**config.mk**
```make
export PLATFORM = asap7
export DESIGN_NAME = cpu_operand_fetch_flat
export DESIGN_NICKNAME = d
export VERILOG_FILES = /design/src/rtl/cpu_operand_fetch_if.sv /design/src/rtl/cpu_operand_fetch.sv /design/src/flat_wrapper.sv
export SDC_FILE = /design/constraint.sdc
export NUM_CORES = 1
export LEC_CHECK = 0
export ABC_CLOCK_PERIOD_IN_PS = 630
export BUFFER_PORTS_ARGS = -buffer_cell BUFx2_ASAP7_75t_R
export CORE_MARGIN = 1
export CORE_UTILIZATION = 40
export CORNER = TC
export CTS_BUF_LIST = BUFx16f_ASAP7_75t_R
export DETAILED_ROUTE_END_ITERATION = 12
export MAX_ROUTING_LAYER = M5
export PLACE_DENSITY = 0.7
export REMOVE_ABC_BUFFERS = 1
export SLEW_MARGIN = 20
export SYNTH_ARGS = -nofsm -noshare
export SYNTH_HDL_FRONTEND = slang
export SYNTH_SLANG_ARGS = --single-unit
```
**constraint.sdc**
```tcl
# times in ps, capacitances in fF
create_clock -name i_clk -period 630 [get_ports i_clk]
set_clock_uncertainty 5 [all_clocks]
set_input_delay 94.5 -clock i_clk [delete_from_list [all_inputs] [get_ports i_clk]]
set_output_delay 94.5 -clock i_clk [all_outputs]
set_load 1 [all_outputs]
```
**src/rtl/cpu_operand_fetch_if.sv**
```systemverilog
// cpu_operand_fetch_if: decode, register-file, write-back and execute signals of the operand-fetch stage.
interface cpu_operand_fetch_if;
  logic        i_flush;
  logic        i_dec_valid;
  logic        o_dec_ready;
  logic [4:0]  i_dec_rs1;
  logic [4:0]  i_dec_rs2;
  logic [4:0]  i_dec_rd;
  logic        i_dec_use_rs1;
  logic        i_dec_use_rs2;
  logic        i_dec_rd_we;
  logic [31:0] i_dec_tag;
  logic [4:0]  o_rf_rd1_addr;
  logic [4:0]  o_rf_rd2_addr;
  logic [31:0] i_rf_rd1_data;
  logic [31:0] i_rf_rd2_data;
  logic        i_wb_en;
  logic [4:0]  i_wb_addr;
  logic [31:0] i_wb_data;
  logic        o_ex_valid;
  logic        i_ex_ready;
  logic [31:0] o_ex_rs1_data;
  logic [31:0] o_ex_rs2_data;
  logic [4:0]  o_ex_rd;
  logic        o_ex_rd_we;
  logic [31:0] o_ex_tag;
  logic        o_stall_raw;
  modport slave (
    input  i_flush, i_dec_valid, i_dec_rs1, i_dec_rs2, i_dec_rd, i_dec_use_rs1, i_dec_use_rs2,
           i_dec_rd_we, i_dec_tag, i_rf_rd1_data, i_rf_rd2_data, i_wb_en, i_wb_addr, i_wb_data,
           i_ex_ready,
    output o_dec_ready, o_rf_rd1_addr, o_rf_rd2_addr, o_ex_valid, o_ex_rs1_data, o_ex_rs2_data,
           o_ex_rd, o_ex_rd_we, o_ex_tag, o_stall_raw
  );
  modport master (
    output i_flush, i_dec_valid, i_dec_rs1, i_dec_rs2, i_dec_rd, i_dec_use_rs1, i_dec_use_rs2,
           i_dec_rd_we, i_dec_tag, i_rf_rd1_data, i_rf_rd2_data, i_wb_en, i_wb_addr, i_wb_data,
           i_ex_ready,
    input  o_dec_ready, o_rf_rd1_addr, o_rf_rd2_addr, o_ex_valid, o_ex_rs1_data, o_ex_rs2_data,
           o_ex_rd, o_ex_rd_we, o_ex_tag, o_stall_raw
  );
endinterface

```
**src/rtl/cpu_operand_fetch.sv**
```systemverilog
// cpu_operand_fetch: one-entry operand-fetch stage with write-back forwarding.
// Define CPU_OPFETCH_SCOREBOARD_EN to add the per-register RAW scoreboard and stall.
module cpu_operand_fetch #(
  parameter bit p_half_regfile = 1'b0
) (
  input logic          i_clk,
  input logic          i_rst,
  cpu_operand_fetch_if.slave bus
);
  localparam logic [4:0] MSK = p_half_regfile ? 5'h0f : 5'h1f;
  logic        b_valid_q, b_valid_d;
  logic [4:0]  b_rs1_q, b_rs2_q, b_rd_q;
  logic        b_use1_q, b_use2_q, b_rd_we_q;
  logic [31:0] b_tag_q;
  logic        cap1_hit_q, cap1_hit_d, cap2_hit_q, cap2_hit_d;
  logic [31:0] cap1_data_q, cap2_data_q;
  logic [4:0]  wb_addr;
  logic        wb_v, wb_hit1, wb_hit2, dec_fire, ex_fire, raw_stall;
  assign wb_addr = bus.i_wb_addr & MSK;
  assign wb_v    = bus.i_wb_en & (wb_addr != 5'd0);
  assign wb_hit1 = wb_v & (wb_addr == b_rs1_q);
  assign wb_hit2 = wb_v & (wb_addr == b_rs2_q);
  assign bus.o_dec_ready = (!b_valid_q | ex_fire) & !bus.i_flush;
  assign dec_fire        = bus.i_dec_valid & bus.o_dec_ready;
  assign bus.o_ex_valid  = b_valid_q & !raw_stall;
  assign ex_fire         = bus.o_ex_valid & bus.i_ex_ready;
  assign bus.o_stall_raw = raw_stall;
  // B is re-read whenever nothing new is accepted, so the RF data tracks late write-backs.
  assign bus.o_rf_rd1_addr = dec_fire ? (bus.i_dec_rs1 & MSK) : b_rs1_q;
  assign bus.o_rf_rd2_addr = dec_fire ? (bus.i_dec_rs2 & MSK) : b_rs2_q;
  assign bus.o_ex_rs1_data = (b_rs1_q == 5'd0) ? 32'd0 : wb_hit1 ? bus.i_wb_data :
                             cap1_hit_q ? cap1_data_q : bus.i_rf_rd1_data;
  assign bus.o_ex_rs2_data = (b_rs2_q == 5'd0) ? 32'd0 : wb_hit2 ? bus.i_wb_data :
                             cap2_hit_q ? cap2_data_q : bus.i_rf_rd2_data;
  assign bus.o_ex_rd    = b_rd_q;
  assign bus.o_ex_rd_we = b_rd_we_q;
  assign bus.o_ex_tag   = b_tag_q;
  assign b_valid_d  = bus.i_flush ? 1'b0 : dec_fire ? 1'b1 : ex_fire ? 1'b0 : b_valid_q;
  assign cap1_hit_d = !bus.i_flush & wb_v & (wb_addr == bus.o_rf_rd1_addr);
  assign cap2_hit_d = !bus.i_flush & wb_v & (wb_addr == bus.o_rf_rd2_addr);
  always_ff @(posedge i_clk or posedge i_rst) begin
    if (i_rst) begin
      b_valid_q   <= 1'b0;
      b_rs1_q     <= '0;
      b_rs2_q     <= '0;
      b_rd_q      <= '0;
      b_use1_q    <= 1'b0;
      b_use2_q    <= 1'b0;
      b_rd_we_q   <= 1'b0;
      b_tag_q     <= '0;
      cap1_hit_q  <= 1'b0;
      cap2_hit_q  <= 1'b0;
      cap1_data_q <= '0;
      cap2_data_q <= '0;
    end else begin
      b_valid_q   <= b_valid_d;
      cap1_hit_q  <= cap1_hit_d;
      cap2_hit_q  <= cap2_hit_d;
      cap1_data_q <= bus.i_wb_data;
      cap2_data_q <= bus.i_wb_data;
      if (dec_fire) begin
        b_rs1_q   <= bus.i_dec_rs1 & MSK;
        b_rs2_q   <= bus.i_dec_rs2 & MSK;
        b_rd_q    <= bus.i_dec_rd & MSK;
        b_use1_q  <= bus.i_dec_use_rs1;
        b_use2_q  <= bus.i_dec_use_rs2;
        b_rd_we_q <= bus.i_dec_rd_we;
        b_tag_q   <= bus.i_dec_tag;
      end
    end
  end
`ifdef CPU_OPFETCH_SCOREBOARD_EN
  localparam int unsigned AW = p_half_regfile ? 4 : 5;
  localparam int unsigned NR = 1 << AW;
  logic [NR-1:0] busy_q, busy_d;
  // Set is applied after clear so a same-cycle handoff of the register wins.
  always_comb begin
    busy_d = busy_q;
    if (wb_v) busy_d[wb_addr[AW-1:0]] = 1'b0;
    if (ex_fire & b_rd_we_q & (b_rd_q != 5'd0)) busy_d[b_rd_q[AW-1:0]] = 1'b1;
    if (bus.i_flush) busy_d = '0;
  end
  always_ff @(posedge i_clk or posedge i_rst)
    if (i_rst) busy_q <= '0;
    else busy_q <= busy_d;
  assign raw_stall = b_valid_q & ((b_use1_q & busy_q[b_rs1_q[AW-1:0]] & !wb_hit1) |
                                  (b_use2_q & busy_q[b_rs2_q[AW-1:0]] & !wb_hit2));
`else
  logic unused_use;
  assign unused_use = b_use1_q | b_use2_q;
  assign raw_stall  = 1'b0;
`endif
endmodule

```
**src/flat_wrapper.sv**
```systemverilog
// flat-port wrapper written by rule: the top's interface ports become plain ports
module cpu_operand_fetch_flat 
#(
  parameter bit p_half_regfile = 1'b0
)
  (i_clk, i_rst, bus_i_flush, bus_i_dec_valid, bus_i_dec_rs1, bus_i_dec_rs2, bus_i_dec_rd, bus_i_dec_use_rs1, bus_i_dec_use_rs2, bus_i_dec_rd_we, bus_i_dec_tag, bus_i_rf_rd1_data, bus_i_rf_rd2_data, bus_i_wb_en, bus_i_wb_addr, bus_i_wb_data, bus_i_ex_ready, bus_o_dec_ready, bus_o_rf_rd1_addr, bus_o_rf_rd2_addr, bus_o_ex_valid, bus_o_ex_rs1_data, bus_o_ex_rs2_data, bus_o_ex_rd, bus_o_ex_rd_we, bus_o_ex_tag, bus_o_stall_raw);
  cpu_operand_fetch_if bus_i ();
  input logic i_clk;
  input logic i_rst;
  input wire logic [$bits(bus_i.i_flush)-1:0] bus_i_flush;
  input wire logic [$bits(bus_i.i_dec_valid)-1:0] bus_i_dec_valid;
  input wire logic [$bits(bus_i.i_dec_rs1)-1:0] bus_i_dec_rs1;
  input wire logic [$bits(bus_i.i_dec_rs2)-1:0] bus_i_dec_rs2;
  input wire logic [$bits(bus_i.i_dec_rd)-1:0] bus_i_dec_rd;
  input wire logic [$bits(bus_i.i_dec_use_rs1)-1:0] bus_i_dec_use_rs1;
  input wire logic [$bits(bus_i.i_dec_use_rs2)-1:0] bus_i_dec_use_rs2;
  input wire logic [$bits(bus_i.i_dec_rd_we)-1:0] bus_i_dec_rd_we;
  input wire logic [$bits(bus_i.i_dec_tag)-1:0] bus_i_dec_tag;
  input wire logic [$bits(bus_i.i_rf_rd1_data)-1:0] bus_i_rf_rd1_data;
  input wire logic [$bits(bus_i.i_rf_rd2_data)-1:0] bus_i_rf_rd2_data;
  input wire logic [$bits(bus_i.i_wb_en)-1:0] bus_i_wb_en;
  input wire logic [$bits(bus_i.i_wb_addr)-1:0] bus_i_wb_addr;
  input wire logic [$bits(bus_i.i_wb_data)-1:0] bus_i_wb_data;
  input wire logic [$bits(bus_i.i_ex_ready)-1:0] bus_i_ex_ready;
  output wire logic [$bits(bus_i.o_dec_ready)-1:0] bus_o_dec_ready;
  output wire logic [$bits(bus_i.o_rf_rd1_addr)-1:0] bus_o_rf_rd1_addr;
  output wire logic [$bits(bus_i.o_rf_rd2_addr)-1:0] bus_o_rf_rd2_addr;
  output wire logic [$bits(bus_i.o_ex_valid)-1:0] bus_o_ex_valid;
  output wire logic [$bits(bus_i.o_ex_rs1_data)-1:0] bus_o_ex_rs1_data;
  output wire logic [$bits(bus_i.o_ex_rs2_data)-1:0] bus_o_ex_rs2_data;
  output wire logic [$bits(bus_i.o_ex_rd)-1:0] bus_o_ex_rd;
  output wire logic [$bits(bus_i.o_ex_rd_we)-1:0] bus_o_ex_rd_we;
  output wire logic [$bits(bus_i.o_ex_tag)-1:0] bus_o_ex_tag;
  output wire logic [$bits(bus_i.o_stall_raw)-1:0] bus_o_stall_raw;
  assign bus_i.i_flush = bus_i_flush;
  assign bus_i.i_dec_valid = bus_i_dec_valid;
  assign bus_i.i_dec_rs1 = bus_i_dec_rs1;
  assign bus_i.i_dec_rs2 = bus_i_dec_rs2;
  assign bus_i.i_dec_rd = bus_i_dec_rd;
  assign bus_i.i_dec_use_rs1 = bus_i_dec_use_rs1;
  assign bus_i.i_dec_use_rs2 = bus_i_dec_use_rs2;
  assign bus_i.i_dec_rd_we = bus_i_dec_rd_we;
  assign bus_i.i_dec_tag = bus_i_dec_tag;
  assign bus_i.i_rf_rd1_data = bus_i_rf_rd1_data;
  assign bus_i.i_rf_rd2_data = bus_i_rf_rd2_data;
  assign bus_i.i_wb_en = bus_i_wb_en;
  assign bus_i.i_wb_addr = bus_i_wb_addr;
  assign bus_i.i_wb_data = bus_i_wb_data;
  assign bus_i.i_ex_ready = bus_i_ex_ready;
  assign bus_o_dec_ready = bus_i.o_dec_ready;
  assign bus_o_rf_rd1_addr = bus_i.o_rf_rd1_addr;
  assign bus_o_rf_rd2_addr = bus_i.o_rf_rd2_addr;
  assign bus_o_ex_valid = bus_i.o_ex_valid;
  assign bus_o_ex_rs1_data = bus_i.o_ex_rs1_data;
  assign bus_o_ex_rs2_data = bus_i.o_ex_rs2_data;
  assign bus_o_ex_rd = bus_i.o_ex_rd;
  assign bus_o_ex_rd_we = bus_i.o_ex_rd_we;
  assign bus_o_ex_tag = bus_i.o_ex_tag;
  assign bus_o_stall_raw = bus_i.o_stall_raw;
  cpu_operand_fetch #(.p_half_regfile(p_half_regfile)) u_core (.i_clk(i_clk), .i_rst(i_rst), .bus(bus_i));
endmodule
```
==> results of run 1 <==
[Yosys cell counts, types with 3 or more instances]
library cell / n
BUFx2: 34
INVx1: 52
AND2x2: 4
NOR2x1: 65
AND4x1: 8
AND3x1: 63
OA211x2: 3
XNOR2x1: 3
BUFx6f: 8
NAND2x1: 9
DFFASRHQNx1: 83
OA21x2: 42
XNOR2x2: 11
OR2x2: 46
XOR2x2: 4
AO21x1: 80
OR3x1: 3
AO21x2: 57
BUFx4f: 3
[stage by stage]
stage                     total power [mW]  hold slack [ps]   util  setup WS [ps]  area, sq um
after global placement               0.324             66.7  0.523            154          100
after detailed placement             0.325             66.8  0.523            154          100
after floorplan                      0.262             69.0      -            144         76.7
after global routing                 0.507             45.1  0.547            145          105
after CTS                            0.492             45.7  0.541            141          103
final                                0.491             46.1  0.547            153          105
[registers in the layout (all words and copies together), names as in the netlist]
| register | cells |
|---|---|
| u_core.bus.o_ex_rd | 5 |
| u_core.b_valid_q | 1 |
| u_core.b_rs2_q | 5 |
| u_core.bus.o_ex_rd_we | 1 |
| u_core.cap1_data_q | 32 |
| u_core.bus.o_ex_tag | 32 |
| u_core.b_rs1_q | 5 |
| u_core.cap1_hit_q | 1 |
| u_core.cap2_hit_q | 1 |
[cell usage in the layout (no fill, tap or decap), types with 2 or more instances in the layout]
master	synthesis	routed
OA211x2	3	3
TIEHIx1	1	83
BUFx2	34	268
XOR2x2	4	4
AO21x2	57	57
OA21x2	42	42
BUFx6f	8	4
OR3x2	2	2
BUFx16f	0	11
NOR3x1	2	2
XNOR2x1	3	3
AND4x1	8	8
NAND2x1	9	9
INVx2	0	2
INVx1	52	54
DFFASRHQNx1	83	83
BUFx3	1	7
OR3x1	3	3
OR5x1	2	2
AND2x2	4	4
AO21x1	80	80
XNOR2x2	11	11
AND3x1	63	63
OR2x2	46	46
NOR2x1	65	65
[logic make-up (layout without fill, tap and decap cells)]
group                  after synthesis  after routing  synth area share
buffers and inverters               99            350            0.0855
AO/OA/AOI/OAI                      183            183             0.227
XOR/XNOR                            18             18            0.0378
AND/OR/NAND/NOR                    207            207             0.242
flip-flops                          83             83             0.406
other                                2             84           0.00113
[final cells by class]
cell class                      instances  area (sq um)  share of cell area
Clock buffer                            9          2.89              0.0276
Clock inverter                          7         0.452             0.00432
Inverter                               52          2.29              0.0219
Multi-Input combinational cell        408          39.3               0.376
Sequential cell                        83          31.5               0.301
Tap cell                              102          2.97              0.0284
Tie cell                               84          3.67              0.0351
Timing Repair Buffer                  282          21.6               0.206
[metal layers]
| layer | vias up | routed length [microns] | track usage |
|---|---|---|---|
| M4 | 121 | 357 | 0.0571 |
| M2 | 3418 | 755 | 0.221 |
| M5 | 0 | 118 | 0.0347 |
| M3 | 513 | 844 | 0.170 |
| M6 | 0 | 0 | - |
| M7 | - | 0 | - |
| M1 | 2529 | - | - |
[critical path: cells and delay by family]
kind                   cells  cell delay, ps
AND/OR/NAND/NOR            3             137
buffers and inverters      3             104
AO/OA/AOI/OAI              1              33
[power groups by stage]
stage	registers (mW)	logic, mW	clock network, mW
floorplan	0.163	0.0987	0
global placement	0.163	0.161	0
detailed placement	0.163	0.162	0
CTS	0.161	0.162	0.169
global route	0.162	0.172	0.174
finish	0.161	0.164	0.166
[worst min-delay path by stage]
| stage | start | end | slack [ps] | cells past startpoint |
|---|---|---|---|---|
| 2_1_floorplan | u_core.bus.o_ex_rd[0]$_DFFE_PP0P_ | u_core.bus.o_ex_rd[0]$_DFFE_PP0P_ | 69 | 2 |
| 3_3_place_gp | u_core.bus.o_ex_rd[4]$_DFFE_PP0P_ | u_core.bus.o_ex_rd[4]$_DFFE_PP0P_ | 67 | 2 |
| 6_report | bus_i_wb_data[17] | u_core.cap1_data_q[17]$_DFF_PP0_ | 46 | 1 |
| 3_5_place_dp | u_core.bus.o_ex_rd_we$_DFFE_PP0P_ | u_core.bus.o_ex_rd_we$_DFFE_PP0P_ | 67 | 2 |
| 4_1_cts | bus_i_wb_data[9] | u_core.cap1_data_q[9]$_DFF_PP0_ | 46 | 1 |
| 5_1_grt | bus_i_wb_data[3] | u_core.cap1_data_q[3]$_DFF_PP0_ | 45 | 1 |
==> results_dict.tcl, run 1 <==
set metrics [dict create \
    slew_headroom 0.301 \
    grt.overflow.total 0 \
    power_density_mw_per_mm2 4690 \
    dp.cells 1005 \
    syn_inst 592 \
    worst_hold_path_type "input pin to flop" \
    p_int_uw 347 \
    vias_per_cell 6.41 \
    port_buffers 268 \
    drtPass1Iterations 4 \
    syn2layout_area_growth_pct 35.1 \
    crit_type "input pin to output pin" \
    cts_sinks 83 \
    hpwlAfterDp_microns 1530 \
    wire_per_inst_microns 2.02 \
    cts_repair_resize_count 0 \
    rr_worst_depth 6 \
    tightest_slew_ps 224 \
    comb_power_share 0.334 \
    fillerInstances 1027 \
    clk_latency_ps 48 \
    die_area_sq_um 253 \
    tns_ps 0 \
    seqPwrFrac 0.327 \
    setup_viol 0 \
    status "finished clean" \
    slowest_stage "OR5x1" \
    synth_top_area_share 0.406 \
    wl_microns 2080 \
    antenna_left 0 \
    ir_worst_vdd_uv 1620 \
    crit_fanout 17 \
    via_count 6581 \
    crit_chain "BUFx2 -> OR5x1 -> NAND2x2 -> NOR3x1 -> BUFx3 -> AO21x2 -> BUFx2" \
    coreArea_sq_um 191 \
    drv_slew 0 \
    ys.flop_type "DFFASRHQNx1" \
    layout.cells.non_filler 1027 \
    p_leak_nw 78.5 \
    first_iter_violations 149 \
    switchingPower_uw 143 \
    synth_top_cell_by_area "DFFASRHQNx1" \
    grt_pass1_wl_microns 3100 \
    slowest_delay_ps 60 \
    nNetsFinal 1077 \
    n_antenna_cell 0 \
    chipWidth_microns 15.9 \
    clockPowerShare 0.339 \
    period_share 0.758 \
    reg2reg_slack_ps 325 \
    io_pins 272 \
    finalHoldViolations 0 \
    cap_violations 0 \
    startpoint "bus_i_wb_addr[3]" \
    ys_seq_elements 83 \
    yosysSeqAreaShare 0.406 \
    grt_usage 0.126 \
    avgSynthCellArea_sq_um 0.131 \
    required_ps 531 \
    reg2reg_from "u_core.b_valid_q$_DFFE_PP0P_" \
    grt_max_degree 65 \
    globalplace.congestion 0.597 \
    crit_arrival_ps 378 \
    drive_above_1_share 0.505 \
    rsz0062_at_grt "false" \
    netlist_top_cells_area "DFFASRHQNx1 41%, AO21x1 9.0%, AO21x2 7.5%" \
    die_h_microns 15.9 \
    netlist_area_sq_um 77.4 \
    cts-root-buf "BUFx16f" \
    rr_endpoint "u_core.cap1_hit_q$_DFF_PP0_" \
    swShare 0.292 \
    fin_crit_ps 477 \
    clk_pin_slew_ps 12 \
    cts_hold_buf 0 \
    ys_types 30 \
    htreeDepth 3 \
    row_count 51 \
    max_freq_ghz 2.09 \
    cts.path.max_buffers 2 \
    first_global_vias 6064 \
    initial_utilization 0.405 \
    setup.worst_path.end "bus_o_ex_rs1_data[19]" \
    async_reset_ff_frac 1.00 \
    crit_path_start_kind "input pin" \
    drc 0 \
    worstSetupEndpointType "output pin" \
    cts_tree "done" \
    postCtsSetupBuffers 0 \
    cts_made_buffers 9 \
    worst_path_most_repeated_cell "BUFx2" \
    ys_warn_count 1 \
]
No activity file was read; power rests on OpenSTA's default activity.
==> run 2, diff against run 1 <==
Settings changed: ABC_CLOCK_PERIOD_IN_PS 630 to 425, PLACE_DENSITY 0.7 to 0.72.
Clock period 630 ps to 425 ps, I/O delays scaled along.
==> results_dict.tcl, run 2 (synthesis gave the netlist of run 1 again) <==
set metrics [dict create \
    finish.utilization 0.548 \
    status "finished clean" \
    cts_sinks 83 \
    nNetsFinal 1082 \
    grt_max_degree 51 \
    worstSetupEndpointType "output pin" \
    mostFrequentLayoutCell "BUFx2" \
    first_iter_violations 168 \
    worst_hold_path_type "input pin to flop" \
    whs_endpoint "u_core.cap1_data_q[3]$_DFF_PP0_" \
    slew_headroom 0.381 \
    startpoint "u_core.b_rs2_q[1]$_DFF_PP0_" \
    initial_utilization 0.405 \
    htreeDepth 3 \
    cts-root-buf "BUFx16f" \
    post_dp_cell_area_sq_um 101 \
    io_pins 272 \
    cp_num_buf_inv 2 \
    reg2reg_from "u_core.b_valid_q$_DFFE_PP0P_" \
    cts_hold_buf 0 \
    syn2layout_area_growth_pct 35.1 \
    power_density_mw_per_mm2 6990 \
    crit_fanout 32 \
    hold_depth 1 \
    vias_per_cell 6.42 \
    drc 0 \
    grt.overflow.total 0 \
    wl_microns 2110 \
    reg2reg_slack_ps 119 \
    clk_latency_ps 49 \
    drive_above_1_share 0.511 \
    final_cell_area_sq_um 105 \
    row_count 51 \
    chipWidth_microns 15.9 \
    grt_pass1_wl_microns 3160 \
    crit_path_start_kind "flop" \
    rr_endpoint "u_core.cap2_hit_q$_DFF_PP0_" \
    globalplace.congestion 0.621 \
    required_ps 356 \
    p_leak_nw 79.1 \
    drtPass1Iterations 4 \
    die_area_sq_um 253 \
    period_share 0.974 \
    clk_pin_slew_ps 12 \
    finalHoldViolations 0 \
    route.m3.wl_microns 898 \
    crit_chain "XNOR2x1 -> OR3x1 -> OR3x2 -> BUFx6f -> AND3x1 -> AO21x2 -> BUFx2" \
    max_freq_ghz 2.41 \
    cap_violations 0 \
    crit_arrival_ps 345 \
    hpwlAfterDp_microns 1620 \
    cts_made_buffers 9 \
    first_global_vias 6089 \
    n_antenna_cell 0 \
    crit_type "flop to output pin" \
    dr_wl_m4_microns 367 \
    wire_per_inst_microns 2.05 \
    port_buffers 268 \
    slowest_stage "DFFASRHQNx1" \
    cts_tree "done" \
    via_count 6623 \
    antenna_left 0 \
    slowest_delay_ps 80 \
    ir_worst_vdd_uv 2460 \
    tns_ps 0 \
    die_h_microns 15.9 \
    tightest_slew_ps 198 \
    grt_usage 0.128 \
    wl_m2_microns 749 \
    rsz0062_at_grt "false" \
    coreArea_sq_um 191 \
    critPathTopFamily "simple AND/OR/NAND/NOR gates" \
    drv_slew 0 \
    layout_common_cells "268 x BUFx2, 83 x DFFASRHQNx1, 83 x TIEHIx1, 80 x AO21x1, 65 x NOR2x1" \
    setup_viol 0 \
    min_from "bus_i_wb_data[3]" \
    rr_worst_depth 5 \
    fin_crit_ps 414 \
    cts.path.max_buffers 2 \
]
-- run 2: cell count changes in the layout (fill, tap and decap cells not counted), sizes merged --
cell,delta
BUF,+5
-- run 2: area by class of cell --
type                    instances  area (sq um)
fillers                      1119          86.4
multi-input cells             408          39.3
flip-flops and latches         83          31.5
repair buffers                287          21.5
tie cells                      84          3.67
well taps                     102          2.97
clock buffers                   9          2.89
inverters                      52          2.29
clock inverters                 7         0.539
-- run 2: power by group --
| group | internal [mW] | total (mW) | switching (mW) | leakage (nW) |
|---|---|---|---|---|
| clock | 0.152 | 0.253 | 0.101 | 5.19 |
| combinational | 0.139 | 0.241 | 0.102 | 58.8 |
| sequential | 0.224 | 0.238 | 0.0143 | 15.1 |
-- run 2: routing by layer --
metal,GRT usage,share of wire
M2,0.221,0.35
M3,0.179,0.43
M4,0.0630,0.17
M5,0.0264,0.045
M6,-,0
M7,-,0
-- run 2: how the worst max path moves through the flow --
stage	slack, ps	cells past startpoint	end
final	11	7	bus_o_ex_rs2_data[29]
after global routing	3	7	bus_o_ex_rs2_data[29]
after floorplan	-30	4	bus_o_ex_rs1_data[12]
after detailed placement	37	8	bus_o_ex_rs1_data[11]
after global placement	37	8	bus_o_ex_rs1_data[11]
after CTS	11	7	bus_o_ex_rs1_data[11]
-- run 2: what timing repair did --
action,CTS,global route
setup buffers,0,1
resized for setup,0,0
setup endpoints to repair,0,3
-- run 2: metrics by stage --
step	hold slack (ps)	total power, mW	setup slack, ps	std cells
finish	14.9	0.732	10.9	1032
global route	11.2	0.756	3.11	1032
CTS	12.7	0.736	11.0	1031
detailed placement	66.6	0.483	37.1	1015
global placement	66.7	0.482	37.2	1015
floorplan	48.4	0.388	-30.2	627
-- run 2: worst register-to-register path, stage by stage, from the launching register on --
cell and delay, ps:
DFFASRHQNx1 64, NOR2x1 20, OR3x1 74, AO21x1 47, XNOR2x2 32, AND5x1 42
==> run 3, diff against run 2 <==
Settings changed: ABC_CLOCK_PERIOD_IN_PS 425 to 410, MAX_ROUTING_LAYER M5 to not set, PLACE_DENSITY 0.72 to 0.7.
Clock period 425 ps to 410 ps, I/O delays scaled along.
==> results_dict.tcl, run 3 (synthesis gave the netlist of run 1 again) <==
set metrics [dict create \
    status "finished clean" \
    cp_num_buf_inv 2 \
    power_density_mw_per_mm2 7250 \
    rr_endpoint "u_core.bus.o_ex_rd[4]$_DFFE_PP0P_" \
    coreArea_sq_um 191 \
    nNetsFinal 1087 \
    first_global_vias 6288 \
    regArea_sq_um 31.5 \
    clk_latency_ps 48 \
    via_count 6673 \
    grt_usage 0.0982 \
    slowest_stage "DFFASRHQNx1" \
    cp.depth 7 \
    chipWidth_microns 15.9 \
    cts_made_buffers 9 \
    drc 0 \
    row_count 51 \
    ir_worst_vdd_uv 2820 \
    slew_headroom 0.439 \
    die_h_microns 15.9 \
    fillerInstances 1077 \
    antenna_left 0 \
    wl_microns 2100 \
    setup.worst_path.end "bus_o_ex_rs2_data[10]" \
    grt_pass1_wl_microns 3170 \
    initial_utilization 0.405 \
    cts_tree "done" \
    io_pins 272 \
    fin_crit_ps 406 \
    crit_fanout 8 \
    dp_slack_ps 35.2 \
    crit_path_start_kind "flop" \
    worst_hold_path_type "input pin to flop" \
    cts.path.max_buffers 2 \
    crit_type "flop to output pin" \
    tightest_slew_ps 180 \
    worstSetupEndpointType "output pin" \
    first_iter_violations 104 \
    max_freq_ghz 2.46 \
    globalplace.congestion 0.555 \
    critPathTopFamily "simple AND/OR/NAND/NOR gates" \
    crit_arrival_ps 340 \
    rr_worst_depth 5 \
    reg2reg_from "u_core.b_valid_q$_DFFE_PP0P_" \
    clk_pin_slew_ps 12 \
    period_share 0.991 \
    wire_per_inst_microns 2.03 \
    cts-root-buf "BUFx16f" \
    required_ps 344 \
    finish.utilization 0.553 \
    dp.cells 1014 \
    slowest_delay_ps 67 \
    drive_above_1_share 0.512 \
    tns_ps 0 \
    layout_common_cells "246 x BUFx2, 83 x DFFASRHQNx1, 83 x TIEHIx1, 80 x AO21x1, 65 x NOR2x1" \
    startpoint "u_core.b_rs2_q[4]$_DFF_PP0_" \
    grt_max_degree 65 \
    drv_slew 0 \
    mostFrequentLayoutCell "BUFx2" \
    reg2reg_slack_ps 105 \
    setup_viol 0 \
    layout.cells.non_filler 1037 \
    n_antenna_cell 0 \
    multi_input_area_sq_um 39.4 \
    cts_sinks 83 \
    syn2layout_area_growth_pct 36.3 \
    p_leak_nw 81.2 \
    drtPass1Iterations 3 \
    vias_per_cell 6.43 \
    htreeDepth 3 \
    grt.overflow.total 0 \
    rsz0062_at_grt "true" \
    die_area_sq_um 253 \
    fin_ws_ps 3.75 \
    cap_violations 0 \
    port_buffers 268 \
    crit_chain "XNOR2x2 -> OR3x1 -> OR3x2 -> BUFx6f -> AND3x1 -> AO21x2 -> BUFx3" \
    finalHoldViolations 0 \
    hpwlAfterDp_microns 1550 \
]
run 3: cell types whose count changed in the layout (fill, tap and decap cells not counted), sizes merged:
cell	previous run	this run
OR3	5	6
BUF	296	300
run 3: metal layers:
metal  global-route usage  routed length [microns]  up-vias
M5                 0.0316                      106        0
M6                      0                        0        0
M2                  0.221                      760     3495
M3                  0.177                      871      519
M4                 0.0581                      366      107
M1                      -                        -     2552
M7                      0                        0        -
run 3: worst min path at each step:
stage                                  endpoint  cells after the start  slack [ps]         startpoint
2_1_floorplan   u_core.cap1_data_q[0]$_DFF_PP0_                      0          46   bus_i_wb_data[0]
3_3_place_gp   u_core.cap1_data_q[17]$_DFF_PP0_                      1          64  bus_i_wb_data[17]
3_5_place_dp    u_core.cap1_data_q[9]$_DFF_PP0_                      1          64   bus_i_wb_data[9]
4_1_cts         u_core.cap1_data_q[2]$_DFF_PP0_                      1          12   bus_i_wb_data[2]
5_1_grt         u_core.cap1_data_q[9]$_DFF_PP0_                      1          11   bus_i_wb_data[9]
6_report        u_core.cap1_data_q[9]$_DFF_PP0_                      1          13   bus_i_wb_data[9]
run 3: layout make-up:
type	count	area share
clock buffers	9	0.0273
clock inverters	7	0.00511
inverters	52	0.0217
multi-input cells	409	0.373
flip-flops and latches	83	0.298
well taps	102	0.0282
tie cells	84	0.0348
repair buffers	291	0.212
run 3: power breakdown:
part | total (mW) | internal, mW | leakage [nW] | switching (mW)
clock | 0.263 | 0.157 | 5.19 | 0.106
sequential | 0.246 | 0.232 | 15.1 | 0.0138
combinational | 0.256 | 0.148 | 60.9 | 0.108
total | 0.765 | 0.538 | 81.2 | 0.227
run 3: timing repair:
action,in CTS,in global routing
gates resized for setup,0,30
gates cloned,0,4
hold endpoints to repair,0,0
pin swaps,0,15
hold buffers,0,0
setup buffers,1,2
setup endpoints to repair,25,27
run 3: metrics by stage:
step	area (sq um)	total power [mW]	hold WS, ps
final	106	0.765	13.5
after global routing	106	0.793	10.6
after global placement	101	0.500	64.4
after floorplan	76.7	0.402	46.1
after detailed placement	101	0.501	64.3
after CTS	105	0.766	12.1
